$ cat src/rtl/esfa_lookup_if.sv
`default_nettype none
// ============================================================================
// Module   : esfa_lookup_if
// Purpose  : Request, cell-store read and response bundle of the ESFA lookup
//            engine.
// Revision : 1.0
// ============================================================================
interface esfa_lookup_if #(
    parameter int ADDR_W = 4,
    parameter int DATA_W = 8
);
    logic              req_valid;
    logic              req_ready;
    logic [DATA_W-1:0] req_handle;
    logic [DATA_W-1:0] req_index;

    logic              cell_rd_en;
    logic [ADDR_W-1:0] cell_addr;
    logic              cell_arrDef;
    logic              cell_eltDef;
    logic [DATA_W-1:0] cell_array_code;
    logic [DATA_W-1:0] cell_rank;
    logic [DATA_W-1:0] cell_index;
    logic [DATA_W-1:0] cell_value;

    logic              rsp_valid;
    logic              rsp_ready;
    logic              rsp_found;
    logic [DATA_W-1:0] rsp_value;
    logic [DATA_W-1:0] rsp_context;
    logic [DATA_W-1:0] rsp_rank;
    logic [ADDR_W-1:0] rsp_addr;

    // Engine side: takes requests, reads the store, produces responses.
    modport master (
        input  req_valid, req_handle, req_index,
        output req_ready,
        output cell_rd_en, cell_addr,
        input  cell_arrDef, cell_eltDef, cell_array_code, cell_rank,
        input  cell_index, cell_value,
        output rsp_valid, rsp_found, rsp_value, rsp_context, rsp_rank, rsp_addr,
        input  rsp_ready
    );

    modport slave (
        output req_valid, req_handle, req_index,
        input  req_ready,
        input  cell_rd_en, cell_addr,
        output cell_arrDef, cell_eltDef, cell_array_code, cell_rank,
        output cell_index, cell_value,
        input  rsp_valid, rsp_found, rsp_value, rsp_context, rsp_rank, rsp_addr,
        output rsp_ready
    );
endinterface
`default_nettype wire

$ cat src/rtl/esfa_lookup_engine.sv
`default_nettype none
// ============================================================================
// Module   : esfa_lookup_engine
// Purpose  : Sequential (handle, index) lookup over the ESFA cell store,
//            returning the lowest-addressed matching cell.
// Revision : 1.0
// ============================================================================
module esfa_lookup_engine #(
    parameter int NUM_CELLS = 16,
    parameter int ADDR_W    = 4,
    parameter int DATA_W    = 8
) (
    input  wire logic      clk,
    input  wire logic      rst_n,
    esfa_lookup_if.master  bus
);
    localparam int                c_PTR_W     = ADDR_W + 1;
    localparam logic [c_PTR_W-1:0] c_NUM_CELLS = c_PTR_W'(NUM_CELLS);
    localparam logic [ADDR_W-1:0]  c_LAST_ADDR = ADDR_W'(NUM_CELLS - 1);

    typedef enum logic [1:0] {
        S_IDLE = 2'd0,
        S_SCAN = 2'd1,
        S_RESP = 2'd2
    } state_t;

    state_t              r_state;
    logic                r_req_ready;
    logic [DATA_W-1:0]   r_handle;
    logic [DATA_W-1:0]   r_index;
    logic [c_PTR_W-1:0]  r_ptr;
    logic                r_cell_rd_en;
    logic [ADDR_W-1:0]   r_cell_addr;
    logic                r_dv;
    logic [ADDR_W-1:0]   r_cmp_addr;
    logic                r_rsp_valid;
    logic                r_rsp_found;
    logic [DATA_W-1:0]   r_rsp_value;
    logic [DATA_W-1:0]   r_rsp_context;
    logic [DATA_W-1:0]   r_rsp_rank;
    logic [ADDR_W-1:0]   r_rsp_addr;

    logic                w_match;

    // Store data is only meaningful the cycle after a strobed read.
    assign w_match = r_dv && bus.cell_arrDef && bus.cell_eltDef &&
                     (bus.cell_array_code == r_handle) &&
                     (bus.cell_index == r_index);

    // Address 0 is issued on the accept edge so a hit at k answers after E(k+2).
    always_ff @(posedge clk or negedge rst_n) begin
        if (!rst_n) begin
            r_state       <= S_IDLE;
            r_req_ready   <= 1'b1;
            r_handle      <= '0;
            r_index       <= '0;
            r_ptr         <= '0;
            r_cell_rd_en  <= 1'b0;
            r_cell_addr   <= '0;
            r_dv          <= 1'b0;
            r_cmp_addr    <= '0;
            r_rsp_valid   <= 1'b0;
            r_rsp_found   <= 1'b0;
            r_rsp_value   <= '0;
            r_rsp_context <= '0;
            r_rsp_rank    <= '0;
            r_rsp_addr    <= '0;
        end else begin
            case (r_state)
                S_IDLE: begin
                    if (bus.req_valid && r_req_ready) begin
                        r_handle     <= bus.req_handle;
                        r_index      <= bus.req_index;
                        r_req_ready  <= 1'b0;
                        r_cell_rd_en <= 1'b1;
                        r_cell_addr  <= '0;
                        r_ptr        <= c_PTR_W'(1);
                        r_dv         <= 1'b0;
                        r_state      <= S_SCAN;
                    end
                end
                S_SCAN: begin
                    r_dv       <= r_cell_rd_en;
                    r_cmp_addr <= r_cell_addr;
                    if (w_match) begin
                        r_rsp_valid   <= 1'b1;
                        r_rsp_found   <= 1'b1;
                        r_rsp_value   <= bus.cell_value;
                        r_rsp_context <= bus.cell_array_code;
                        r_rsp_rank    <= bus.cell_rank;
                        r_rsp_addr    <= r_cmp_addr;
                        r_cell_rd_en  <= 1'b0;
                        r_cell_addr   <= '0;
                        r_dv          <= 1'b0;
                        r_state       <= S_RESP;
                    end else if (r_dv && (r_cmp_addr == c_LAST_ADDR)) begin
                        r_rsp_valid   <= 1'b1;
                        r_rsp_found   <= 1'b0;
                        r_rsp_value   <= '0;
                        r_rsp_context <= '0;
                        r_rsp_rank    <= '0;
                        r_rsp_addr    <= '0;
                        r_cell_rd_en  <= 1'b0;
                        r_cell_addr   <= '0;
                        r_dv          <= 1'b0;
                        r_state       <= S_RESP;
                    end else if (r_ptr < c_NUM_CELLS) begin
                        r_cell_rd_en  <= 1'b1;
                        r_cell_addr   <= r_ptr[ADDR_W-1:0];
                        r_ptr         <= r_ptr + c_PTR_W'(1);
                    end else begin
                        r_cell_rd_en  <= 1'b0;
                    end
                end
                S_RESP: begin
                    if (bus.rsp_ready) begin
                        r_rsp_valid   <= 1'b0;
                        r_rsp_found   <= 1'b0;
                        r_rsp_value   <= '0;
                        r_rsp_context <= '0;
                        r_rsp_rank    <= '0;
                        r_rsp_addr    <= '0;
                        r_req_ready   <= 1'b1;
                        r_state       <= S_IDLE;
                    end
                end
                default: begin
                    r_state     <= S_IDLE;
                    r_req_ready <= 1'b1;
                end
            endcase
        end
    end

    assign bus.req_ready   = r_req_ready;
    assign bus.cell_rd_en  = r_cell_rd_en;
    assign bus.cell_addr   = r_cell_addr;
    assign bus.rsp_valid   = r_rsp_valid;
    assign bus.rsp_found   = r_rsp_found;
    assign bus.rsp_value   = r_rsp_value;
    assign bus.rsp_context = r_rsp_context;
    assign bus.rsp_rank    = r_rsp_rank;
    assign bus.rsp_addr    = r_rsp_addr;
endmodule
`default_nettype wire

$ cat src/flat_wrapper.sv
// flat-port wrapper written by rule: the top's interface ports become plain ports
module esfa_lookup_engine_flat 
#(
    parameter int NUM_CELLS = 16,
    parameter int ADDR_W    = 4,
    parameter int DATA_W    = 8
)
  (clk, rst_n, bus_req_valid, bus_req_handle, bus_req_index, bus_req_ready, bus_cell_rd_en, bus_cell_addr, bus_cell_arrDef, bus_cell_eltDef, bus_cell_array_code, bus_cell_rank, bus_cell_index, bus_cell_value, bus_rsp_valid, bus_rsp_found, bus_rsp_value, bus_rsp_context, bus_rsp_rank, bus_rsp_addr, bus_rsp_ready);
  esfa_lookup_if #(.ADDR_W(ADDR_W), .DATA_W(DATA_W)) bus_i ();
  input  wire logic clk;
  input  wire logic rst_n;
  input wire logic [$bits(bus_i.req_valid)-1:0] bus_req_valid;
  input wire logic [$bits(bus_i.req_handle)-1:0] bus_req_handle;
  input wire logic [$bits(bus_i.req_index)-1:0] bus_req_index;
  output wire logic [$bits(bus_i.req_ready)-1:0] bus_req_ready;
  output wire logic [$bits(bus_i.cell_rd_en)-1:0] bus_cell_rd_en;
  output wire logic [$bits(bus_i.cell_addr)-1:0] bus_cell_addr;
  input wire logic [$bits(bus_i.cell_arrDef)-1:0] bus_cell_arrDef;
  input wire logic [$bits(bus_i.cell_eltDef)-1:0] bus_cell_eltDef;
  input wire logic [$bits(bus_i.cell_array_code)-1:0] bus_cell_array_code;
  input wire logic [$bits(bus_i.cell_rank)-1:0] bus_cell_rank;
  input wire logic [$bits(bus_i.cell_index)-1:0] bus_cell_index;
  input wire logic [$bits(bus_i.cell_value)-1:0] bus_cell_value;
  output wire logic [$bits(bus_i.rsp_valid)-1:0] bus_rsp_valid;
  output wire logic [$bits(bus_i.rsp_found)-1:0] bus_rsp_found;
  output wire logic [$bits(bus_i.rsp_value)-1:0] bus_rsp_value;
  output wire logic [$bits(bus_i.rsp_context)-1:0] bus_rsp_context;
  output wire logic [$bits(bus_i.rsp_rank)-1:0] bus_rsp_rank;
  output wire logic [$bits(bus_i.rsp_addr)-1:0] bus_rsp_addr;
  input wire logic [$bits(bus_i.rsp_ready)-1:0] bus_rsp_ready;
  assign bus_i.req_valid = bus_req_valid;
  assign bus_i.req_handle = bus_req_handle;
  assign bus_i.req_index = bus_req_index;
  assign bus_req_ready = bus_i.req_ready;
  assign bus_cell_rd_en = bus_i.cell_rd_en;
  assign bus_cell_addr = bus_i.cell_addr;
  assign bus_i.cell_arrDef = bus_cell_arrDef;
  assign bus_i.cell_eltDef = bus_cell_eltDef;
  assign bus_i.cell_array_code = bus_cell_array_code;
  assign bus_i.cell_rank = bus_cell_rank;
  assign bus_i.cell_index = bus_cell_index;
  assign bus_i.cell_value = bus_cell_value;
  assign bus_rsp_valid = bus_i.rsp_valid;
  assign bus_rsp_found = bus_i.rsp_found;
  assign bus_rsp_value = bus_i.rsp_value;
  assign bus_rsp_context = bus_i.rsp_context;
  assign bus_rsp_rank = bus_i.rsp_rank;
  assign bus_rsp_addr = bus_i.rsp_addr;
  assign bus_i.rsp_ready = bus_rsp_ready;
  esfa_lookup_engine #(.NUM_CELLS(NUM_CELLS), .ADDR_W(ADDR_W), .DATA_W(DATA_W)) u_core (.clk(clk), .rst_n(rst_n), .bus(bus_i));
endmodule
$ cat config.mk
export PLATFORM = ihp-sg13g2
export DESIGN_NAME = esfa_lookup_engine_flat
export DESIGN_NICKNAME = d
export VERILOG_FILES = /design/src/rtl/esfa_lookup_if.sv /design/src/rtl/esfa_lookup_engine.sv /design/src/flat_wrapper.sv
export SDC_FILE = /design/constraint.sdc
export NUM_CORES = 1
export LEC_CHECK = 0
export BUFFER_PORTS_ARGS = -buffer_cell sg13g2_buf_1
export CAP_MARGIN = 25
export CORE_UTILIZATION = 35
export CTS_BUF_LIST = sg13g2_buf_4
export CTS_CLUSTER_DIAMETER = 100
export DETAILED_ROUTE_END_ITERATION = 7
export GPL_TIMING_DRIVEN = 0
export PLACE_DENSITY = 0.69
export REMOVE_ABC_BUFFERS = 1
export SYNTH_ARGS = -nofsm -noshare
export SYNTH_HDL_FRONTEND = slang
export SYNTH_SLANG_ARGS = --single-unit
$ cat constraint.sdc
create_clock -name clk -period 2.5 [get_ports clk]
set_clock_uncertainty 0.15 [all_clocks]
set_input_delay 0.375 -clock clk [delete_from_list [all_inputs] [get_ports clk]]
set_output_delay 0.375 -clock clk [all_outputs]
set_load 0.05 [all_outputs]
# == Word level (Yosys, flattened, before mapping) ==
# Cells that the tools add are included.
# word_totals
reg_bits,64
latch_bits,0
ramBits,0
romBits,0
in_bits,54
memories,0
# classes
n_addsub,1
n_mul,0
div,0
order_cmp,1
n_eq_ne,12
shift,0
muxes,45
bitwise,1
reduce_logical,16
# ops
operator,count
$pmux W8 S2,3
$mux W8,5
$mux W4,7
$mux W5,4
$eq A8 B8 Y1,2
$pmux W4 S2,2
$mux W1,13
$reduce_and A3 Y1,4
$pmux W5 S2,1
$mux W2,4
$pmux W1 S2,4
$logic_and A1 B1 Y1,6
$ne A2 B2 Y1 const B,3
$pmux W2 S3,1
$add A5 B1 Y5 const B,1
$lt A5 B5 Y1 const B,1
$reduce_and A5 Y1,1
$eq A4 B4 Y1 const B,1
$ne A2 B1 Y1 const B,2
$ne A4 B1 Y1 const B,1
$reduce_and A2 Y1,2
$reduce_bool A2 Y1,2
$ne A3 B1 Y1 const B,1
$pmux W1 S3,1
other kinds (4),4

# == Depth between registers and ports, before layout ==
# Gate-level depths: netlist of run 1.
# logic_depth
word_depth,6
mapped_depth,8

# == Worst setup path before layout of run 1 ==
# No wires, ideal clock.
# synth_timing
path_kind,in2reg
from,input port bus_cell_index[1]
to,register u_core.r_rsp_addr[1] (netlist: u_core.bus.rsp_addr[1])
setup_time_ps,122
arrival_time_ps,1185
path_slack_ps,1043
path_stages,8
path_cell_list,xnor2_1 nand4_1 nor3_2 a221oi_1 buf_4 buf_8 o21ai_1 o21ai_1
# synth_via
elab_chain_len,4
word_cells_on_any_way,6
cone_classes,eq/ne (2); mux (2); reduce/logical (2)
# synth_rtl
element,line_no,rtl
from (decl),flat_wrapper.sv:22,input wire logic [$bits(bus_i.cell_index)-1:0] bus_cell_index;
$eq A8 B8 Y1 (*),esfa_lookup_engine.sv:48,(bus.cell_index == r_index);
$logic_and A1 B1 Y1 (*),esfa_lookup_engine.sv:47,(bus.cell_array_code == r_handle) &&
$ne A3 B1 Y1 (no source line) or $mux W4 (tied branches),-,
$reduce_and A3 Y1 (no source line) or $pmux W4 S2 (tied branches),-,
to (signal assigned),esfa_lookup_engine.sv:91,r_rsp_addr <= r_cmp_addr;
to (decl),esfa_lookup_engine.sv:41,logic [ADDR_W-1:0] r_rsp_addr;
# Every way passes the cells marked *; elsewhere a longest branch is shown, timed or not.
# A chain may end at the register's enable or synchronous reset.

# == Final worst setup path of run 1 ==
# layout_timing
from,register u_core.r_state[0]
to,register u_core.r_rsp_context[2] (netlist: u_core.bus.rsp_context[2])
# layout_via
elab_chain_len,3
word_cells_on_any_way,7
cone_classes,eq/ne (4); mux (1); reduce/logical (2)
# layout_rtl
element,line_no,rtl
from (decl),esfa_lookup_engine.sv:27,state_t r_state;
from (signal assigned),esfa_lookup_engine.sv:53,r_state <= S_IDLE;
from (signal assigned),esfa_lookup_engine.sv:79,r_state <= S_SCAN;
from (signal assigned),esfa_lookup_engine.sv:95,r_state <= S_RESP;
$eq A2 B1 Y1 or $eq A2 B2 Y1 (tied branches),esfa_lookup_engine.sv:69,case (r_state)
$ne A3 B1 Y1 (no source line) (tied with other cells),-,
$reduce_and A3 Y1 (no source line),-,
to (signal assigned),esfa_lookup_engine.sv:89,r_rsp_context <= bus.cell_array_code;
to (decl),esfa_lookup_engine.sv:39,logic [DATA_W-1:0] r_rsp_context;
# Parallel ways exist; a longest one is shown, timed or not.

==> results of run 1 <==
==> stage by stage <==
| stage | worst slack [ns] | util | power, W | cell area, µm² |
|---|---|---|---|---|
| after floorplan | 0.414 | - | 0.00234 | 5200 |
| after global placement | -0.346 | 0.390 | 0.00251 | 5840 |
| after detailed placement | 0.461 | 0.407 | 0.00256 | 6100 |
| after CTS | 0.663 | 0.424 | 0.00305 | 6350 |
| after global routing | 0.490 | 0.424 | 0.00319 | 6350 |
| final | 0.637 | 0.424 | 0.00302 | 6350 |
==> worst paths after layout <==
kind                                                  end  slack (ns)  depth (start not counted)                   start
min in group asynchronous            u_core.r_cmp_addr[2]        0.42                          3                   rst_n
max in group asynchronous              u_core.r_handle[2]        1.23                          5                   rst_n
worst max register to register  u_core.bus.rsp_context[2]        0.64                         10       u_core.r_state[0]
worst min register to register     u_core.bus.rsp_addr[2]        0.14                          2  u_core.bus.rsp_addr[2]
worst min-delay path              u_core.bus.rsp_value[7]        0.10                          3       bus_cell_value[7]
worst max-delay path            u_core.bus.rsp_context[2]        0.64                         10       u_core.r_state[0]
==> worst max-delay path, cell delays in order, from the launching register on <==
cell and delay, ns:
dfrbpq_1 0.24, inv_1 0.11, nor2_1 0.05, buf_1 0.13
buf_1 0.18, a21oi_1 0.12, buf_1 0.15, buf_1 0.23
buf_1 0.23, o21ai_1 0.09, o21ai_1 0.04
==> layout make-up <==
cell class / count / share of cell area
sequential: 64 / 0.494
inverter: 42 / 0.0360
timing repair buffer: 125 / 0.143
multi-input combinational: 173 / 0.289
clock buffer: 17 / 0.0389
==> metal layers <==
| layer | vias to the layer above | GRT usage | part of all wire |
|---|---|---|---|
| Metal5 | - | 0 | 0 |
| Metal4 | 0 | 0 | 0.0066 |
| Metal3 | 25 | 0.103 | 0.47 |
| Metal2 | 1081 | 0.145 | 0.52 |
| Metal1 | 1298 | - | - |
==> synthesized netlist by cell type, types with 2 or more instances <==
| master | count |
|---|---|
| nand2_1 | 14 |
| nor3_2 | 2 |
| nand2b_1 | 2 |
| nor4_1 | 2 |
| a22oi_1 | 3 |
| or2_1 | 2 |
| xnor2_1 | 15 |
| inv_1 | 42 |
| nand3_1 | 9 |
| buf_8 | 5 |
| a21oi_1 | 6 |
| o21ai_1 | 69 |
| dfrbpq_1 | 64 |
| nor3_1 | 2 |
| a221oi_1 | 4 |
| nor2_1 | 11 |
| buf_1 | 2 |
| and2_1 | 2 |
| mux2_1 | 15 |
| nand4_1 | 8 |
| buf_4 | 6 |
==> kinds of logic after synthesis <==
group | Yosys count
DFF | 64
buffers and inverters | 56
AOI/OAI and AO/OA | 83
xor gates and xnor gates | 16
and+or+nand+nor | 58
muxes | 16
==> placed cells by master (no fill, tap or decap), types with 2 or more instances in the layout <==
| master | instances |
|---|---|
| buf_1 | 125 |
| o21ai_1 | 69 |
| dfrbpq_1 | 64 |
| inv_1 | 42 |
| buf_4 | 17 |
| xnor2_1 | 15 |
| mux2_1 | 15 |
| nand2_1 | 14 |
| nor2_1 | 11 |
| nand3_1 | 9 |
| nand4_1 | 8 |
| a21oi_1 | 6 |
| a221oi_1 | 4 |
| a22oi_1 | 3 |
| nor3_2 | 2 |
| and2_1 | 2 |
| or2_1 | 2 |
| nand2b_1 | 2 |
| nor4_1 | 2 |
| nor3_1 | 2 |
==> state kept, by name, summed over array words and instances, names as in the netlist, 5 cells and up <==
name and flops:
u_core.bus.rsp_rank 8, u_core.bus.rsp_value 8, u_core.r_ptr 5, u_core.r_index 8, u_core.r_handle 8, u_core.bus.rsp_context 8
==> power by group <==
part / switching (W) / internal, W
combinational: 0.000393 / 0.000296
clock: 0.000236 / 0.000247
sequential: 0.000113 / 0.00174
==> impl_results.md, run 1 <==
- Cell Pwr Density: 476 nW/µm²
- Post-cts resize count: 0
- Worst EP required: 2.50 ns
- Slew @ Worst Pin: 0.240 ns
- Yosys Warn Count: 1
- Clk Tree Root Cell: buf_4
- Final-stage net count: 477
- N_taps: 0
- Reg area: 3140 µm²
- Non-filler cells, final: 421
- #FFs+latches synth: 64
- Starting Density: 0.362
- Initial drt markers: 128
- Core area: 15000 µm²
- Final period util: 0.745
- N_diodes: 0
- Multi-input logic area: 1830 µm²
- Die Y: 160 µm
- Reg clk slew, reported paths: 0.04 ns
- Final hold violation count: 0
- XOR/XNOR Fraction of Synth Area: 0.0428
- Routed Antenna Nets: 0
- Post-synth top area share: 0.578
- First-pass DRT Iterations: 4
- VDD IR max: 0.00538 V
- Final worst path period need: 1.86 ns
- Routed wire per std cell: 26.2 µm
- Antenna violations before repair: 0
- CTS tree: built
- Fraction of the mapped netlist area in compound gates: 0.144
- Fraction of synthesized area in multiplexers: 0.0538
- Avg Inst Size Synth: 18.5 µm²
- Total of max-cap violations: 0
- Metal2 WL: 5750 µm
- Worst setup EP type: flop
- Max-fanout violation count: 1
- Post-Route WL: 11000 µm
- Run status: finished with violations
- Worst hold margin: 0.105 ns
- Drt drc: 0
- Largest area contributor in the synthesized netlist: dfrbpq_1
- CTS Sinks: 64
- # H-tree levels: 4
- Synthesized area: 5430 µm²
- Top post-synthesis cells by area: dfrbpq_1 (58%), o21ai_1 (12%), mux2_1 (5.0%)
- FP Rows: 32
- Pin count of the biggest net entering global routing: 17
- Via-to-Cell Ratio: 5.71
- Main combinational cell family by area after synthesis: compound AO/OA/AOI/OAI gates
- CTS Buf Count: 17
- Setup bufs post-CTS: 0
- Final RePlAce weighted congestion: 0.556
- Failing checks: max-fanout violations
- DR WL Metal3: 5190 µm
- Tightest Hold Check Type: in -> reg
- Vias in the first global route: 2617
- Wire length of the first global-routing pass: 17400 µm
- Most used DFF post-synth: dfrbpq_1
- Worst Path Max Fanout: 8
- Post-synth cell types: 29
- Share of layout cells above drive strength 1: 0.0499
- IO Pins: 90
- # fillers: 955
- Post-CTS Hold Buffers: 0
- Placed Cells: 404
- DIE AREA: 25400 µm²
- Slew Viols, Final: 0
- Final setup viols: 0
- Post-synthesis simple-gate area fraction: 0.0967
- Total track usage: 0.0610
- Remaining global-route overflow: 0
- Via Count: 2404
- WS Path Type: reg -> reg
- Lkg Pwr: 560 nW
- Max Fclk: 0.537 GHz
- Post-DP HPWL: 8910 µm
- Later-pin clock latency in the skew report: 0.28 ns
- Worst Path Arrival: 1.86 ns
- Synthesis-to-finish area growth: 17.1%
- Setup TNS: 0 ns
- Metal4 wire length: 73 µm
- Sequential area share after synthesis: 0.578
- Die X: 160 µm
- Port bufs: 89
- Kind of start point of the critical path: flop
- Slew HR: 0.904
- Post-synthesis cell count: 293
- Clk buf depth: 2
- RSZ-0062 raised after global routing: false
No activity file was read; power rests on OpenSTA's default activity.
==> inputs of run 2 (changes only) <==
Clock period 2.5 ns to 1.9 ns, I/O delays scaled along.
==> run 2 against run 1 <==
The run still ends with max-fanout violations unresolved; final cell count rose by 1.2%; cell area rose by 1.1%; via count rose by 2.2%; routed wire length rose by 1.6%; non-clock buffer count rose by 5; worst setup slack got worse by 0.52 ns; clock power rose by 33%; maximum frequency rose by 4.2%; flip-flop and latch count did not move; total power rose by 32%; clock-buffer cell count did not move; global-route usage did not move; critical path type unchanged; largest cell class unchanged; highest routed layer is now Metal5.
==> impl_results.md, run 2 (same netlist as run 1, synthesis figures left out) <==
- Kind of start point of the critical path: flop
- Final setup viols: 0 (unchanged)
- Slew HR: 0.904 (about the same)
- GR Layer Usage Metal3: 0.103 (unchanged)
- Cell Pwr Density: 622 nW/µm² (+31%)
- Post-Route WL: 11200 µm (+1.6%)
- Initial drt markers: 147 (+15%)
- Reg area: 3140 µm² (unchanged)
- Final hold violation count: 0 (unchanged)
- Worst setup EP type: flop
- Reg clk slew, reported paths: 0.04 ns (about the same)
- Setup TNS: 0 ns (unchanged)
- Total of max-cap violations: 0 (unchanged)
- Pin count of the biggest net entering global routing: 17 (unchanged)
- Final period util: 0.941 (+0.195)
- CTS Buf Count: 17 (unchanged)
- Worst Path Max Fanout: 8 (unchanged)
- Die Y: 160 µm (unchanged)
- Worst Path Arrival: 1.79 ns (-0.07 ns)
- Clk Tree Root Cell: buf_4
- DIE AREA: 25400 µm² (unchanged)
- Core area: 15000 µm² (unchanged)
- GR Layer Usage Metal4: 0 (unchanged)
- Final worst path period need: 1.79 ns (-0.0758 ns)
- IO Pins: 90 (unchanged)
- # H-tree levels: 4 (unchanged)
- Slew Viols, Final: 0 (unchanged)
- Multi-input logic area: 1830 µm² (unchanged)
- Routed wire per std cell: 26.3 µm (+0.41%)
- Max-fanout violation count: 1 (unchanged)
- Synthesis-to-finish area growth: 18.3%
- Vias in the first global route: 2617 (unchanged)
- Slew @ Worst Pin: 0.241 ns (+0.00117 ns)
- Most frequent cells in the layout: buf_1 (125), o21ai_1 (69), dfrbpq_1 (64)
- # fillers: 953 (-0.21%)
- Final-stage net count: 482 (+1.0%)
- Die X: 160 µm (unchanged)
- First-pass DRT Iterations: 4 (unchanged)
- Busiest layer in global routing: Metal2
- Placed Area: 6100 µm² (unchanged)
- GR Util Metal2: 0.145 (unchanged)
- Clk buf depth: 2 (unchanged)
- Tightest Hold Check Type: in -> reg
- R2r setup slk: 0.11 ns (-0.52 ns)
- WS Path Type: reg -> reg
- Total track usage: 0.0610 (unchanged)
- Antenna violations before repair: 0 (unchanged)
- CTS Sinks: 64 (unchanged)
- N_taps: 0 (unchanged)
- Routed Antenna Nets: 0 (unchanged)
- CP max-delay cell: dfrbpq_1
- Design Area, Final: 6420 µm² (+1.1%)
- Post-DP HPWL: 8910 µm (unchanged)
- Worst EP required: 1.90 ns (-0.60 ns)
- Via-to-Cell Ratio: 5.77 (+1.0%)
- Via Count: 2457 (+2.2%)
- Critical path buffers and inverters: 4 (-2)
- Worst hold margin: 0.0157 ns (-0.0892 ns)
- Later-pin clock latency in the skew report: 0.28 ns (about the same)
- Wire length of the first global-routing pass: 17400 µm (unchanged)
- Total power: 0.00399 W (+32%)
- Lkg Pwr: 556 nW (-0.64%)
- Final RePlAce weighted congestion: 0.556 (unchanged)
- VDD IR max: 0.00708 V (+31%)
- Largest stage delay on the critical path: 0.20 ns (-0.04 ns)
- Drt drc: 0 (unchanged)
- N_diodes: 0 (unchanged)
- Commonest non-fill, non-tap cell in the layout: buf_1
- Remaining global-route overflow: 0 (unchanged)
- Share of layout cells above drive strength 1: 0.0540 (+0.00411)
- CP top delay family: buffers and inverters
- Starting Density: 0.362 (unchanged)
- Max Fclk: 0.559 GHz (+4.2%)
- Worst path cell trace: xnor2_1 -> nand4_1 -> nor3_2 -> buf_1 -> nand3_1 -> buf_1 -> buf_1 -> buf_1 -> o21ai_1
- Run status: finished with violations
- Crit path top cell by count: buf_1
- Failing checks: max-fanout violations
- CTS tree: built
- Port bufs: 89 (unchanged)
- FP Rows: 32 (unchanged)
[run 2: changes by cell type in the layout (fill, tap and decap cells not counted), sizes merged]
cell	change
buf	+2
dlygate4sd3	+3
[run 2: path summary, 6_finish.rpt]
kind / start / end / cells after the start
worst max-delay path: u_core.r_index[3] / u_core.bus.rsp_value[6] / 9
worst min-delay path: bus_cell_value[7] / u_core.bus.rsp_value[7] / 3
worst max register to register: u_core.r_index[3] / u_core.bus.rsp_value[6] / 9
worst min register to register: u_core.bus.rsp_addr[2] / u_core.bus.rsp_addr[2] / 2
max in group asynchronous: rst_n / u_core.r_index[4] / 5
min in group asynchronous: rst_n / u_core.r_cmp_addr[2] / 3
[run 2: layer usage]
| metal | vias up | wire (µm) |
|---|---|---|
| Metal2 | 1113 | 5810 |
| Metal4 | 2 | 120 |
| Metal3 | 34 | 5250 |
| Metal5 | - | 10 |
| Metal1 | 1308 | - |
[run 2: per-stage QoR]
step	instances	util	worst slack, ns
floorplan	279	-	-0.0959
global placement	368	0.390	-0.856
detailed placement	404	0.407	-0.0488
CTS	421	0.424	0.0630
global route	426	0.428	-0.0199
finish	426	0.428	0.112
[run 2: timing repair]
item / in CTS / in global routing
hold buffers: 0 / 3
endpoints found under the hold margin: 0 / 3
endpoints found under the setup margin: 0 / 16
gates resized for setup: 0 / 2
setup buffers: 0 / 2
[run 2: area by class of cell]
type / instances / share of cell area
clock buffers: 17 / 0.0385
inverters: 42 / 0.0356
multi-input cells: 173 / 0.286
flip-flops and latches: 64 / 0.489
repair buffers: 130 / 0.152
[run 2: worst reg2reg max path, stage delays in order (launching register included)]
cell	delay [ns]
dfrbpq_1	0.20
xnor2_1	0.10
nand4_1	0.16
nor3_2	0.20
buf_1	0.14
nand3_1	0.09
buf_1	0.14
buf_1	0.19
buf_1	0.19
o21ai_1	0.11
[run 2: power by group]
part / internal (W) / switching [W] / total (W)
sequential: 0.00228 / 0.000148 / 0.00243
combinational: 0.000396 / 0.000522 / 0.000918
clock: 0.000325 / 0.000315 / 0.000640
total: 0.00300 / 0.000985 / 0.00399
==> inputs of run 3 (changes only) <==
Settings changed: CORE_UTILIZATION 35 to 54, GPL_ROUTABILITY_DRIVEN from default to 0, PLACE_DENSITY 0.69 to 0.94.
==> run 3 against run 2 <==
The run still ends with max-fanout violations unresolved; routed wire length up 0.88%; critical path depth unchanged; global-route usage up 2.6 points; critical path type unchanged; total power about the same; largest power group unchanged; sequential power about the same; highest routed layer is now Metal4; maximum frequency down 1.2%.
==> impl_results.md, run 3 (same netlist as run 1, synthesis figures left out) <==
- Via-to-Cell Ratio: 6.13 (+6.2%)
- Routed wire per std cell: 26.7 µm (+1.6%)
- Worst Path Arrival: 1.80 ns (about the same)
- Clk Tree Root Cell: buf_4
- Slew @ Worst Pin: 0.247 ns (+0.00609 ns)
- R2R Path Start: u_core.r_state[0]
- # H-tree levels: 4 (unchanged)
- Hold Crit Endpoint: u_core.bus.rsp_rank[3]
- Worst hold start: bus_cell_rank[3]
- Final setup viols: 0 (unchanged)
- Critical path buffers and inverters: 5 (+1)
- Worst setup EP type: flop
- Die X: 135 µm (-15%)
- Clk buf depth: 2 (unchanged)
- Final WS setup: 0.0908 ns (-0.0217 ns)
- Kind of start point of the critical path: flop
- Total track usage: 0.0866 (+0.0256)
- Crit path top cell by count: buf_1
- Tightest Hold Check Type: in -> reg
- Post-DP HPWL: 9150 µm (+2.8%)
- Cell Pwr Density: 624 nW/µm² (+0.30%)
- Drt drc: 0 (unchanged)
- Share of layout cells above drive strength 1: 0.0567 (+0.00275)
- Vias in the first global route: 2538 (-3.0%)
- Final-stage net count: 479 (-0.62%)
- Setup TNS: 0 ns (unchanged)
- Final hold violation count: 0 (unchanged)
- Most frequent cells in the layout: buf_1 (121), o21ai_1 (69), dfrbpq_1 (64)
- Dpl ws: -0.0816 ns (-0.0328 ns)
- DIE AREA: 18300 µm² (-28%)
- Critical Path Stages: 9 (unchanged)
- Die Y: 135 µm (-15%)
- Largest stage delay on the critical path: 0.23 ns (+0.03 ns)
- CTS Buf Count: 17 (unchanged)
- Synthesis-to-finish area growth: 17.9%
- N_diodes: 0 (unchanged)
- Placed Area: 6080 µm² (-0.36%)
- R2r setup slk: 0.09 ns (-0.02 ns)
- Slew HR: 0.901 (-0.00243)
- Run status: finished with violations
- Core area: 9810 µm² (-34%)
- Starting Density: 0.553 (+0.191)
- Port bufs: 89 (unchanged)
- Path depth of the worst reg2reg path: 9 (unchanged)
- Final worst path period need: 1.81 ns (+0.0217 ns)
- Reg2Reg Capture Point: u_core.bus.rsp_value[7]
- IO Pins: 90 (unchanged)
- Remaining global-route overflow: 0 (unchanged)
- Slew Viols, Final: 0 (unchanged)
- CTS tree: built
- Max-fanout violation count: 1 (unchanged)
- Final period util: 0.952 (+0.0114)
- Initial drt markers: 188 (+28%)
- Max Fclk: 0.553 GHz (-1.2%)
- Commonest non-fill, non-tap cell in the layout: buf_1
- First-pass DRT Iterations: 4 (unchanged)
- Antenna violations before repair: 0 (unchanged)
- Worst path cell trace: inv_1 -> nor2_1 -> buf_1 -> a21oi_1 -> buf_1 -> buf_1 -> buf_1 -> o21ai_1 -> o21ai_1
- FP Rows: 26 (-19%)
- Worst EP required: 1.89 ns (about the same)
- Routed Antenna Nets: 0 (unchanged)
- Later-pin clock latency in the skew report: 0.28 ns (about the same)
- CTS Sinks: 64 (unchanged)
- CP max-delay cell: dfrbpq_1
- Lkg Pwr: 249 nW (-55%)
- Reg clk slew, reported paths: 0.04 ns (about the same)
- VDD IR max: 0.00388 V (-45%)
- Post-Route WL: 11300 µm (+0.88%)
- Hold path cells: 3 (unchanged)
- N_taps: 0 (unchanged)
- Via Count: 2592 (+5.5%)
- WS Path Type: reg -> reg
- Total of max-cap violations: 0 (unchanged)
- Wire length of the first global-routing pass: 17100 µm (-2.0%)
- Design Area, Final: 6400 µm² (-0.31%)
- Post-layout util: 0.652 (+0.224)
- Worst Path Max Fanout: 8 (unchanged)
- CP top delay family: buffers and inverters
- Total power: 0.00399 W (about the same)
- Pin count of the biggest net entering global routing: 17 (unchanged)
- Failing checks: max-fanout violations
[run 3: changes by cell type in the layout (fill, tap and decap cells not counted), sizes merged]
cell  before  now
buf      144  141
[run 3: power breakdown]
| group | switching, W | internal [W] |
|---|---|---|
| Combinational | 0.000541 | 0.000390 |
| Clock | 0.000288 | 0.000324 |
| Sequential | 0.000161 | 0.00229 |
| Total | 0.000990 | 0.00300 |
[run 3: area by class of cell]
type,count,area (µm²)
clock buffers,17,247
fillers,486,3410
inverters,42,229
multi-input cells,173,1830
flip-flops and latches,64,3140
repair buffers,127,954
[run 3: tightest hold or removal path: cells and delay by family]
family	cells	cell delay, ns
AO/OA/AOI/OAI	1	0.05
buffers and inverters	2	0.08
[run 3: how the worst max path moves through the flow]
stage / slack (ns) / to / from
3_5_place_dp: -0.08 / u_core.bus.rsp_context[6] / bus_cell_array_code[2]
4_1_cts: 0.04 / u_core.bus.rsp_context[6] / u_core.r_index[3]
2_1_floorplan: -0.1 / u_core.bus.rsp_addr[0] / bus_cell_array_code[0]
3_3_place_gp: -0.73 / u_core.bus.rsp_rank[3] / bus_cell_array_code[3]
6_report: 0.09 / u_core.bus.rsp_value[7] / u_core.r_state[0]
5_1_grt: -0.007 / u_core.bus.rsp_context[6] / u_core.r_state[0]
[run 3: timing repair]
item                                    4_1_cts  5_1_grt
endpoints found under the hold margin         0        3
setup buffers                                 0        2
gates resized for setup                       0        3
endpoints found under the setup margin        0        8
hold buffers                                  0        3
[run 3: per-stage QoR]
step,hold slack (ns),std cells
finish,0.0293,423
global route,0.00154,423
CTS,0.0126,418
detailed placement,0.128,401
global placement,0.123,368
floorplan,0.113,279
[run 3: per-layer routing]
layer   up-vias  global-route usage  routed length, µm
Metal5        -                   0                  0
Metal4        0             0.00724                571
Metal3      102               0.121               4500
Metal2     1186               0.232               6210
Metal1     1304                   -                  -
